<file path="config.mk">
export PLATFORM = ihp-sg13g2
export DESIGN_NAME = bcd_conv_arbiter
export DESIGN_NICKNAME = d
export VERILOG_FILES = /design/src/rtl/bcd_conv_arbiter.sv
export SDC_FILE = /design/constraint.sdc
export NUM_CORES = 1
export LEC_CHECK = 0
export ABC_AREA = 1
export ABC_CLOCK_PERIOD_IN_PS = 1000
export BUFFER_PORTS_ARGS = -buffer_cell sg13g2_buf_2
export CAP_MARGIN = 20
export CORE_UTILIZATION = 45
export DETAILED_ROUTE_END_ITERATION = 7
export PLACE_DENSITY = 0.76
export REMOVE_ABC_BUFFERS = 1
export SLEW_MARGIN = 30
export SYNTH_ARGS = -nofsm -noshare
export SYNTH_HDL_FRONTEND = slang
export SYNTH_SLANG_ARGS = --single-unit
export TNS_END_PERCENT = 5
</file>
<file path="constraint.sdc">
create_clock -name clk -period 1 [get_ports clk]
set_input_delay 0.05 -clock clk [delete_from_list [all_inputs] [get_ports clk]]
set_output_delay 0.05 -clock clk [all_outputs]
set_load 0.02 [all_outputs]
</file>
<file path="src/rtl/bcd_conv_arbiter.sv">
// bcd_conv_arbiter
//   Two-requester round-robin front end feeding a serial double-dabble
//   binary-to-BCD converter (8-bit binary in, 3 BCD digits out).
//
// Ports
//   clk          rising-edge clock
//   rst_n        asynchronous active-low reset
//   req0_valid   requester 0 has an operand
//   req0_bin     requester 0 operand (0..255)
//   req0_ready   requester 0 operand accepted this cycle (with req0_valid)
//   req1_valid   requester 1 has an operand
//   req1_bin     requester 1 operand (0..255)
//   req1_ready   requester 1 operand accepted this cycle (with req1_valid)
//   rsp_valid    conversion result available
//   rsp_bcd      result: [11:8] hundreds, [7:4] tens, [3:0] units
//   rsp_id       requester index the result belongs to
//   rsp_ready    consumer takes the result when high with rsp_valid
//   busy         high whenever the converter is not idle
module bcd_conv_arbiter (
  input  logic        clk,
  input  logic        rst_n,
  input  logic        req0_valid,
  input  logic [7:0]  req0_bin,
  output logic        req0_ready,
  input  logic        req1_valid,
  input  logic [7:0]  req1_bin,
  output logic        req1_ready,
  output logic        rsp_valid,
  output logic [11:0] rsp_bcd,
  output logic        rsp_id,
  input  logic        rsp_ready,
  output logic        busy
);

  typedef enum logic [1:0] {
    IDLE  = 2'd0,
    SHIFT = 2'd1,
    DONE  = 2'd2
  } state_t;

  state_t      state;
  state_t      state_nxt;
  logic [19:0] work;
  logic [3:0]  cnt;
  logic        last_grant;
  logic [11:0] rsp_bcd_r;
  logic        rsp_id_r;
  logic        grant0;
  logic        grant1;
  logic        accept;

  // Digit correction: 4-bit add, any carry out is intentionally dropped
  // (it cannot occur for digits 5..9, which is all this ever sees).
  function automatic logic [3:0] add3(input logic [3:0] d);
    return (d >= 4'd5) ? (d + 4'd3) : d;
  endfunction

  // One double-dabble step: correct each BCD field, then shift left by one.
  function automatic logic [19:0] dabble_step(input logic [19:0] w);
    logic [19:0] c;
    c        = w;
    c[11:8]  = add3(w[11:8]);
    c[15:12] = add3(w[15:12]);
    c[19:16] = add3(w[19:16]);
    return {c[18:0], 1'b0};
  endfunction

  // Next-state and grant decode. last_grant == 1 means requester 1 was
  // served last, so requester 0 wins a tie.
  always_comb begin
    state_nxt = state;
    grant0    = 1'b0;
    grant1    = 1'b0;
    case (state)
      IDLE: begin
        grant0 = req0_valid & (~req1_valid | last_grant);
        grant1 = req1_valid & (~req0_valid | ~last_grant);
        if (grant0 | grant1) state_nxt = SHIFT;
      end
      SHIFT: begin
        if (cnt == 4'd0) state_nxt = DONE;
      end
      DONE: begin
        if (rsp_ready) state_nxt = IDLE;
      end
      default: state_nxt = IDLE;
    endcase
  end

  assign accept     = grant0 | grant1;
  assign req0_ready = grant0;
  assign req1_ready = grant1;
  assign rsp_valid  = (state == DONE);
  assign busy       = (state != IDLE);
  assign rsp_bcd    = rsp_bcd_r;
  assign rsp_id     = rsp_id_r;

  always_ff @(posedge clk or negedge rst_n) begin
    if (!rst_n) begin
      state <= IDLE;
    end else begin
      state <= state_nxt;
    end
  end

  // Operand capture on accept; eight shift steps; one extra SHIFT cycle with
  // cnt == 0 publishes the result as the state moves to DONE.
  always_ff @(posedge clk or negedge rst_n) begin
    if (!rst_n) begin
      work       <= 20'd0;
      cnt        <= 4'd0;
      last_grant <= 1'b1;
      rsp_bcd_r  <= 12'h000;
      rsp_id_r   <= 1'b0;
    end else if (accept) begin
      work       <= {12'd0, (grant0 ? req0_bin : req1_bin)};
      cnt        <= 4'd8;
      last_grant <= grant1;
      rsp_id_r   <= grant1;
    end else if (state == SHIFT) begin
      if (cnt != 4'd0) begin
        work <= dabble_step(work);
        cnt  <= cnt - 4'd1;
      end else begin
        rsp_bcd_r <= work[19:8];
      end
    end
  end

endmodule
</file>
======== Word level (Yosys, flattened, before mapping) ========
Cells that the tools add are included.
storage, ports and cells
  register bits ........................... 40
  bits in latches ......................... 0
  memory bits (writable) .................. 0
  ROM bits ................................ 0
  bits of input ports ..................... 21
  output and inout port bits .............. 17
  logic and storage cells ................. 54
  memories kept ........................... 0
operators by class
  $add $sub $neg .......................... 4
  multiply operators ...................... 0
  divide/modulo/power cells ............... 0
  order comparisons ....................... 3
  eq/ne operators ......................... 5
  shift-type cells ........................ 0
  mux-type cells .......................... 16
  bitwise logic cells ..................... 11
  reduce and logical (&&, ||, !) cells .... 9
operator list
  kind                                                                                 number
  20-bit 2-to-1 mux                                                                    3
  4-bit 2-to-1 mux                                                                     5
  4-bit by 3-bit greater-or-equal comparator with 1-bit output, second input constant  3
  4-bit by 2-bit adder with 4-bit output, second input constant                        2
  8-bit 2-to-1 mux                                                                     1
  2-bit 2-to-1 mux                                                                     3
  2-bit case mux with 3 select lines                                                   1
  3-bit AND reduction                                                                  2
  2-bit nonzero test                                                                   3
  1-bit inverter                                                                       5
  4-bit logical NOT                                                                    1
  2-bit != test, second input constant                                                 2
  1-bit OR                                                                             4
  4-bit nonzero test                                                                   1
  4-bit by 1-bit subtractor with 4-bit output, second input constant                   1
  3-bit by 2-bit adder with 3-bit output, second input constant                        1
  3-bit 2-to-1 mux                                                                     1
  1-bit AND                                                                            2
  2-bit by 1-bit == test with 1-bit output, second input constant                      1
  2-bit == test, second input constant                                                 1
  2-bit logical NOT                                                                    1
  1-bit 2-to-1 mux                                                                     2
  2-bit by 1-bit != test with 1-bit output, second input constant                      1
  2-bit AND reduction                                                                  1

======== Longest topological paths before layout ========
Gate-level depths: netlist (run 1).
  depth after elaboration ................. 7
  mapped depth ............................ 9
  mapped depth without buffers ............ 9

======== Least setup slack after synthesis (run 1) ========
OpenSTA, ideal clock, no wires.
  kind .................................... register to register
  start point ............................. reg state[0]
  end point ............................... reg work[0]
  setup time .............................. 0.119 ns
  arrival ................................. 0.772 ns
  data required time ...................... 0.881 ns
  path slack .............................. 0.109 ns
  cell stages (with the launch flop) ...... 7
  buffers on the path ..................... 1
  period minus slack after synthesis ...... 0.891 ns
  cell sequence ........................... dfrbpq_1 > nor2_2 > o21ai_1 > buf_2 > nor2_1 > a22oi_1 > nand2_1
between the ends
  longest elaborated chain between the ends .. 5
  elaborated cells between the ends (all ways) .. 10
  those cells by class .................... 1 x eq/ne; 4 x mux; 1 x bitwise; 4 x reduce/logical
RTL lines
  what                                  RTL line  text
  start, declared                       41        state_t state;
  start signal, assigned                102       state <= state_nxt;
  2-bit logical NOT (*)                 74        case (state)
  1-bit 2-to-1 mux (*)                  74
  via req1_ready                        27        output logic req1_ready,
  1-bit OR (*)                          90        assign accept = grant0 | grant1;
  2-bit nonzero test (no source line)   -
  2-bit AND reduction (no source line)  -
  end signal, assigned                  116       work <= {12'd0, (grant0 ? req0_bin : req1_bin)};
  end signal, assigned                  122       work <= dabble_step(work);
  end, declared                         43        logic [19:0] work;
The timed path passes the listed nets; every way through them passes the cells marked *.
A chain may end at the register's enable or synchronous reset.

======== Final worst setup path (run 1) ========
  start point ............................. reg state[1]
  end point ............................... reg cnt[2]
between the ends
  longest elaborated chain between the ends .. 5
  elaborated cells between the ends (all ways) .. 9
  those cells by class .................... 1 x eq/ne; 3 x mux; 1 x bitwise; 4 x reduce/logical
RTL lines
  what                                  RTL line  text
  2-bit logical NOT                     74
  1-bit 2-to-1 mux                      74
  1-bit OR                              90
  2-bit nonzero test (no source line)   -
  2-bit AND reduction (no source line)  -
  end signal, assigned                  123       cnt <= cnt - 4'd1;
  end, declared                         44        logic [3:0] cnt;
Parallel ways exist; a longest one is shown, timed or not.

==> flow_summary.ini, run 1 <==
[layout]
nNetsFinal = 311
drive_gt1_share_pct = 26.0
num_antenna_cells = 0
final_util_pct = 56.9
ff_latch_area_um2 = 1960
n_fill_cell = 411
area_growth_pct = 18.5
design_area_um2 = 4150
multiInputGateArea_um2 = 1310

[timing]
max_freq_mhz = 1080
slew_viol_final = 0
clock_skew_ns = 0.00368
fin_crit_ns = 0.925
slew_headroom_pct = 91.2
tightest_slew_ns = 0.220
fanout_violations = 0
finalSetupViolations = 0
fin_tns_setup_ns = 0
hold_viol = 0
finalCritPeriodShare_pct = 92.5
rsz0062_at_grt = yes

[routing]
post_drt_wl_per_cell_um = 20.1
wirelength_mm = 5.79
drcViolationCount = 0
viasPerCell = 5.47
drtPass1Iterations = 4
drt-metal2-wl_mm = 3.02
wl_metal4_um = 61
drt_iter0_drc = 94
dr_wl_metal3_mm = 2.71
vias = 1575
postRouteAntennaNets = 0

[pwr]
power_density_nw_per_um2 = 1560
p_leak_uw = 0.219
ir_drop_mv = 8.62
p_sw_share_pct = 30.4
power_frac_comb_pct = 36.1
seq_power_share_pct = 53.8
p_switching_uw = 1970
p_int_uw = 4510
p_total_uw = 6490
clkPwrFrac_pct = 10.1

[clock_network]
cts_num_sinks = 40
htreeDepth = 3
ctsHoldBuffers = 0
cts_tree = built
clk_latency_ns = 0.22
cts_root_buf = buf_4
path_clk_slew_ns = 0.04
cts.path.max_buffers = 2
numCtsBuffers = 9

[floorplanning]
tap_cells = 0
dieArea_um2 = 15200
dieHeight_um = 123
num_io_pins = 38
die-width_um = 123
num_rows = 22
start_util_pct = 48.0
coreArea_um2 = 7300

[global_route]
grt_max_degree = 9
grt_usage_pct = 5.57
grt_pass1_vias = 1697
grt_pass1_wl_mm = 9.67
grt-ovfl-total = 0
antenna_found_initial = 0

[worst_setup_path]
path_max_fanout = 8
start_kind = flip-flop
slowest_stage = dfrbpq_1
worstPathArrival_ns = 1.01
worstSetupPathType = reg2reg
worst-path-buf-inv = 3
cp_top_family = buffers and inverters
path_cells = nor2_2 -> o21ai_1 -> buf_2 -> nand2_2 -> inv_8 -> buf_8 -> nand2_2 -> o21ai_1
max_stage_delay_ns = 0.21
worstPathRequired_ns = 1.08
cp-end-kind = flip-flop

[logic_synthesis]
ys.flop_type = dfrbpq_1
yosysWarnings = 1
yosysSeqAreaShare_pct = 55.9
synthesis.area_um2 = 3500
synth_seq_cells = 40
avgSynthCellArea_um2 = 15.9
synthCells = 221
ys_types = 22

[flow_run]
cap_violations = 0

[placement]
place.gp.congestion = 0.531
placed_cell_area_um2 = 3990
portBuffers = 37
dp_hpwl_mm = 4.54

[status]
status = finished, final reports clean

[hold_path]
hold_path_class = in2reg
-- state kept, by name, summed over array words and instances (netlist names) --
name	count
cnt	4
work	20
state	2
rsp_bcd	12
rsp_id	1
last_grant	1
-- synthesized netlist by cell type (3+ instances only) --
master / count / area (um2)
nand3_1: 21 / 191
buf_2: 3 / 27.2
dfrbpq_1: 40 / 1960
a21oi_1: 10 / 90.7
inv_2: 3 / 21.8
nand2_1: 50 / 363
nor2b_1: 3 / 27.2
nand2_2: 12 / 131
a21o_1: 3 / 38.1
inv_1: 24 / 131
o21ai_1: 34 / 308
xnor2_1: 4 / 58.1
-- power groups by stage --
stage	Combinational (uW)	Clock, uW	Sequential (uW)
2_1_floorplan	1360	0	3600
3_3_place_gp	2260	0	3500
3_5_place_dp	2330	0	3520
4_1_cts	2340	678	3490
5_1_grt	2650	739	3540
6_report	2340	658	3490
-- stage by stage --
step | hold WS, ns | std cells | worst slack, ns
CTS | 0.00515 | 286 | 0.00210
global placement | 0.239 | 277 | 0.0523
global route | 0.0157 | 288 | -0.00220
floorplan | 0.147 | 215 | -0.185
detailed placement | 0.242 | 277 | 0.0158
finish | 0.0174 | 288 | 0.0748
-- kinds of logic (layout without fill, tap and decap cells) --
family,after synthesis,count (layout),share of synthesized area [%]
flops,40,40,55.9
xor+xnor,4,4,1.66
compound gates,48,48,12.8
simple gates,95,95,22.9
buf+inv,34,101,6.68
-- layer usage --
layer | track usage, % | part of all wire, %
Metal3 | 9.48 | 47
Metal4 | 0 | 1.1
Metal5 | 0 | 0
Metal2 | 13.3 | 52
-- layout make-up --
| class | count | share of cell area (%) |
|---|---|---|
| clock buffers | 9 | 3.15 |
| inverters | 28 | 4.11 |
| multi-input cells | 147 | 31.6 |
| flip-flops and latches | 40 | 47.2 |
| repair buffers | 64 | 13.9 |
-- cell usage in the layout, fill, tap and decap left out, types with 3 or more instances in the layout --
cell type,n
a21o_1,3
xnor2_1,4
nand2_1,50
buf_1,18
nand2_2,12
a21oi_1,10
inv_2,3
nand3_1,21
dfrbpq_1,40
buf_2,42
o21ai_1,34
inv_1,24
buf_4,12
-- worst reg2reg max path: cells and delay by family (launching register included) --
kind                   cells  stage delay, ns
buffers and inverters      3            0.26
AND/OR/NAND/NOR            3            0.19
flip-flops                 1            0.21
AO/OA/AOI/OAI              2            0.13
-- worst paths after layout --
path | from | endpoint | slack, ns | cells after the start
max in group asynchronous | rst_n | rsp_id | 0.65 | 3
setup / recovery | state[1] | cnt[2] | 0.07 | 8
setup reg to reg | state[1] | cnt[2] | 0.07 | 8
min in group asynchronous | rst_n | work[12] | 0.04 | 1
hold reg to reg | rsp_bcd[5] | rsp_bcd[5] | 0.29 | 2
hold / removal | rsp_ready | state[1] | 0.02 | 3
-- timing repair --
action                     CTS  global route
gates resized for setup      0             4
setup buffers                0             2
setup endpoints to repair    0            15
Note: power is estimated with default switching activity, not from simulation.
==> inputs of run 2 (changes only) <==
ABC_AREA = not set   (was 1)
PLACE_DENSITY = 0.73   (was 0.76)
==> run 2 against run 1 <==
The flow now finishes with violations (negative setup slack). Maximum frequency shrank 8.8%. Hold slack better by 0.0085 ns. Final area increased by 2.8%. Global-route usage grew 0.47 points. Flip-flop and latch count did not move. Clock power grew 1%. First-iteration DRC count increased by 4.3%. Sequential power shrank 2%. Highest routed layer unchanged.
==> flow_summary.ini, run 2 <==
[timing]
fin_crit_ns = 1.01
worst_slack_ns = -0.0142
hold_viol = 0
fin_tns_setup_ns = -0.0455
whs_ns = 0.0259
finalCritPeriodShare_pct = 101
clock_skew_ns = 0.00379
fanout_violations = 0
slew_viol_final = 0
max_freq_mhz = 986
finalSetupViolations = 6
tightest_slew_ns = 0.256
slew_headroom_pct = 89.8
rsz0062_at_grt = yes

[floorplanning]
num_io_pins = 38
start_util_pct = 46.0
die-width_um = 124
dieHeight_um = 124
tap_cells = 0
dieArea_um2 = 15300
coreArea_um2 = 7680
num_rows = 23

[logic_synthesis]
synth_top_area_share_pct = 55.4
synth_top_cell_by_area = dfrbpq_1
synthTopCellsByArea = dfrbpq_1 55%, mux2_1 6.7%, o21ai_1 6.2%
ys_types = 25
synth_seq_cells = 40
post-synth-top-count-cell = dfrbpq_1
yosysWarnings = 1
yosysSeqAreaShare_pct = 55.4
synthTopCellsByCount = 40 x dfrbpq_1, 24 x o21ai_1, 17 x a21oi_1
avgSynthCellArea_um2 = 18.0
synthesis.area_um2 = 3530
synthCells = 196
ys.flop_type = dfrbpq_1

[worst_setup_path]
start_kind = flip-flop
cp_top_family = buffers and inverters
slowest_stage = dfrbpq_1
max_stage_delay_ns = 0.20
cp-end-kind = output port
worstPathArrival_ns = 0.96
worst-path-buf-inv = 4
path_cells = buf_1 -> nor2_2 -> buf_4 -> inv_2 -> buf_2
path_max_fanout = 8
worstSetupPathType = reg2out
worstPathRequired_ns = 0.95

[layout]
regMostFlops = work
layout_common_cells = 41 x buf_2, 37 x dfrbpq_1, 24 x o21ai_1, 18 x buf_1, 17 x a21oi_1
fin_cells = 264
nNetsFinal = 287
mostFrequentLayoutCell = buf_2
largest_reg_flops = 20
drive_gt1_share_pct = 26.1
area_growth_pct = 20.7
num_antenna_cells = 0

[clock_network]
htreeDepth = 3
cts_num_sinks = 40
numCtsBuffers = 9
cts_root_buf = buf_4
path_clk_slew_ns = 0.04
clk_latency_ns = 0.23
cts_tree = built
cts.path.max_buffers = 2

[flow_run]
cap_violations = 0

[global_route]
grt_pass1_vias = 1705
grt_pass1_wl_mm = 10.4
grt_usage_pct = 6.04
grt_max_degree = 9
grt-ovfl-total = 0
antenna_found_initial = 0

[pwr]
ir_drop_mv = 9.23
p_leak_uw = 0.241
power_density_nw_per_um2 = 1510

[routing]
routed.top_layer = Metal4
vias = 1616
drtPass1Iterations = 4
wirelength_mm = 6.43
dr_wl_metal3_mm = 2.83
wl_metal4_um = 181
drcViolationCount = 0
drt-metal2-wl_mm = 3.41
drt_iter0_drc = 98
viasPerCell = 6.12
post_drt_wl_per_cell_um = 24.3
postRouteAntennaNets = 0

[hold_path]
hold_path_class = in2reg

[status]
status = complete, but fails checks
violations = negative setup slack

[placement]
portBuffers = 37
dp.cells = 253
dp_hpwl_mm = 4.83
place.gp.congestion = 0.527
[run 2: cell types whose count changed after synthesis, moves of 4 or more]
cell | before | now
a221oi_1 | 0 | 7
nand2_2 | 12 | 2
nand2b_1 | 2 | 6
and2_1 | 1 | 6
a21oi_1 | 10 | 17
nor2_1 | 2 | 10
nand2_1 | 50 | 11
xnor2_1 | 4 | 0
inv_1 | 24 | 12
a22oi_1 | 1 | 8
nor2b_1 | 3 | 9
nand3_1 | 21 | 7
mux2_1 | 0 | 13
o21ai_1 | 34 | 24
[run 2: repair_timing]
action / CTS / global route
setup buffers: 0 / 2
gates resized for setup: 7 / 13
pin swaps: 2 / 7
cloned: 0 / 0
endpoints found under the hold margin: 1 / 0
endpoints found under the setup margin: 25 / 36
hold buffers: 1 / 0
[run 2: worst paths after layout]
kind                             start          to  slack [ns]  cells past startpoint
max reg2reg                     cnt[1]    work[18]       -0.01                      5
max in group asynchronous        rst_n  rsp_bcd[8]        0.66                      2
max                           state[0]        busy       -0.01                      5
min reg2reg                 last_grant  last_grant        0.29                      1
min                        req1_bin[0]     work[0]        0.03                      3
min in group asynchronous        rst_n     work[3]        0.06                      1
[run 2: area by class of cell]
class	instances	area [um2]
Fill cell	403	3410
Sequential cell	40	1970
Multi-Input combinational cell	136	1450
Timing Repair Buffer	67	657
Clock buffer	9	131
Inverter	12	67.1
[run 2: per-layer routing]
metal	vias up	track usage, %
Metal5	-	0
Metal4	0	0.154
Metal3	33	9.33
Metal2	720	15.5
Metal1	863	-
[run 2: logic make-up (layout without fill, tap and decap cells)]
family                 count (synthesis)  after routing  synth area share, %
AO/OA/AOI/OAI                         60             60                 17.3
AND/OR/NAND/NOR                       60             60                 15.1
flip-flops                            40             40                 55.4
buffers and inverters                 20             88                 4.26
multiplexers                          13             13                 6.67
XOR/XNOR                               3              3                 1.23
[run 2: worst reg2reg max path: cells and delay by family, from the launching register on]
family          cells  stage delay (ns)
buf+inv             1             0.13
flops               1             0.20
simple gates        2             0.30
compound gates      2             0.25
[run 2: report_power, final]
part           switching (uW)  total [uW]  internal, uW
Sequential                312        3420          3110
Clock                     338         667           329
Combinational            1210        2340          1130
[run 2: per-stage QoR]
stage	setup WS [ns]	instance area, um2	power (uW)	util (%)
global placement	0.0237	4020	5490	52.3
CTS	-0.0176	4180	6290	54.5
global route	-0.0877	4270	6840	55.6
finish	-0.0142	4270	6430	55.6
floorplan	-0.110	3450	4700	-
detailed placement	-0.0389	4020	5580	52.3
==> inputs of run 3 (changes only) <==
ABC_CLOCK_PERIOD_IN_PS = 1060   (was 1000)
CTS_CLUSTER_SIZE = 8   (was not set)
SKIP_CTS_REPAIR_TIMING = 1   (was not set)
clock period = 1.06 ns   (was 1 ns; I/O delays follow)
==> run 3 against run 2 <==
The run now ends clean. Power decreased by 8.2%. Non-clock buffer count down 4. Wire length decreased by 7.6%. Hold slack got worse by 0.0070 ns. Sequential power shrank 6%. Die area is the same. Combinational power is 12% lower. Clock power is 5.5% lower. Critical path type is now reg2reg.
==> flow_summary.ini, run 3 (synthesis gave the netlist of run 2 again) <==
[status]
status = finished, final reports clean

[pwr]
p_switching_uw = 1690
power_frac_comb_pct = 34.7
seq_power_share_pct = 54.6
power_density_nw_per_um2 = 1410
ir_drop_mv = 48.1
p_sw_share_pct = 28.7
p_leak_uw = 0.245
p_int_uw = 4210
clkPwrFrac_pct = 10.7

[clock_network]
clk_latency_ns = 0.22
numCtsBuffers = 9
htreeDepth = 3
cts_tree = built
path_clk_slew_ns = 0.04
cts_root_buf = buf_4
cts_num_sinks = 40
cts.path.max_buffers = 2

[placement]
dp_hpwl_mm = 4.48
placed_cell_area_um2 = 4010
dp_slack_ns = 0.000978
place.gp.congestion = 0.531
portBuffers = 37

[timing]
fin_tns_setup_ns = 0
fin_crit_ns = 1.03
max_freq_mhz = 973
whs_ns = 0.0189
worst_slack_ns = 0.0326
slew_headroom_pct = 90.8
finalCritPeriodShare_pct = 96.9
hold_viol = 0
fanout_violations = 0
tightest_slew_ns = 0.229
clock_skew_ns = 0.00486
finalSetupViolations = 0
slew_viol_final = 0

[routing]
dr_wl_metal3_mm = 2.73
drt-metal2-wl_mm = 3.13
drtPass1Iterations = 4
viasPerCell = 6.10
wl_metal4_um = 75
drt_iter0_drc = 100
vias = 1585
wirelength_mm = 5.94
postRouteAntennaNets = 0
post_drt_wl_per_cell_um = 22.8
drcViolationCount = 0

[floorplanning]
dieArea_um2 = 15300
tap_cells = 0
dieHeight_um = 124
die-width_um = 124
start_util_pct = 46.0
coreArea_um2 = 7680
num_rows = 23
num_io_pins = 38

[worst_setup_path]
cp_common_cell = o21ai_1
worstPathArrival_ns = 1.13
worst-path-buf-inv = 2
path_cells = or4_1 -> a22oi_1 -> buf_2 -> buf_8 -> o21ai_1 -> o21ai_1
slowest_stage = or4_1
start_kind = flip-flop
cp-end-kind = flip-flop
worstPathRequired_ns = 1.16
worstSetupPathType = reg2reg
path_max_fanout = 7
max_stage_delay_ns = 0.26
cp_top_family = simple AND/OR/NAND/NOR gates

[layout]
regMostFlops = work
num_antenna_cells = 0
mostFrequentLayoutCell = buf_2
multiInputGateArea_um2 = 1430
ff_latch_area_um2 = 1960
design_area_um2 = 4170
n_fill_cell = 420
largest_reg_flops = 20
drive_gt1_share_pct = 25.4
final_util_pct = 54.3
nNetsFinal = 283
layout_common_cells = 46 x buf_2, 40 x dfrbpq_1, 24 x o21ai_1, 17 x a21oi_1
area_growth_pct = 18.0

[global_route]
grt_max_degree = 9
antenna_found_initial = 0
grt-ovfl-total = 0
grt_usage_pct = 5.51
grt_pass1_wl_mm = 9.57
grt_pass1_vias = 1606

[hold_path]
hold_path_class = in2reg

[flow_run]
cap_violations = 0
==> run 3: final cells by class <==
class | count | share of cell area (%)
Clock buffer | 9 | 3.13
Inverter | 12 | 1.61
Multi-Input combinational cell | 136 | 34.2
Sequential cell | 40 | 47.0
Timing Repair Buffer | 63 | 14.0
==> run 3: power by group through the flow <==
| stage | sequential, uW | clock, uW | combinational (uW) |
|---|---|---|---|
| after floorplan | 3280 | 0 | 1160 |
| after global placement | 3240 | 0 | 1940 |
| after detailed placement | 3250 | 0 | 1970 |
| after CTS | 3220 | 645 | 1980 |
| after global routing | 3280 | 702 | 2250 |
| final | 3220 | 630 | 2050 |
==> run 3: worst paths after layout <==
| kind | startpoint | end | slack [ns] | depth (start not counted) |
|---|---|---|---|---|
| worst max-delay path | cnt[1] | work[11] | 0.03 | 6 |
| worst min-delay path | rsp_ready | state[1] | 0.02 | 3 |
| worst max register to register | cnt[1] | work[11] | 0.03 | 6 |
| worst min register to register | last_grant | last_grant | 0.31 | 1 |
| max in group asynchronous | rst_n | rsp_bcd[3] | 0.65 | 3 |
| min in group asynchronous | rst_n | work[4] | 0.06 | 1 |
==> run 3: metal layers <==
| layer | up-vias | track usage [%] | part of all wire (%) |
|---|---|---|---|
| Metal1 | 856 | - | - |
| Metal2 | 708 | 13.7 | 53 |
| Metal3 | 21 | 8.90 | 46 |
| Metal4 | 0 | 0 | 1.3 |
| Metal5 | - | 0 | 0 |
==> run 3: worst reg2reg max path: cells and delay by family (launching register included) <==
family / cells / stage delay [ns]
flops: 1 / 0.22
compound gates: 3 / 0.21
simple gates: 1 / 0.26
buf+inv: 2 / 0.22
==> run 3: metrics by stage <==
stage               power (uW)  cells
floorplan                 4440    188
global route              6230    260
global placement          5170    250
detailed placement        5220    250
CTS                       5850    259
finish                    5900    260
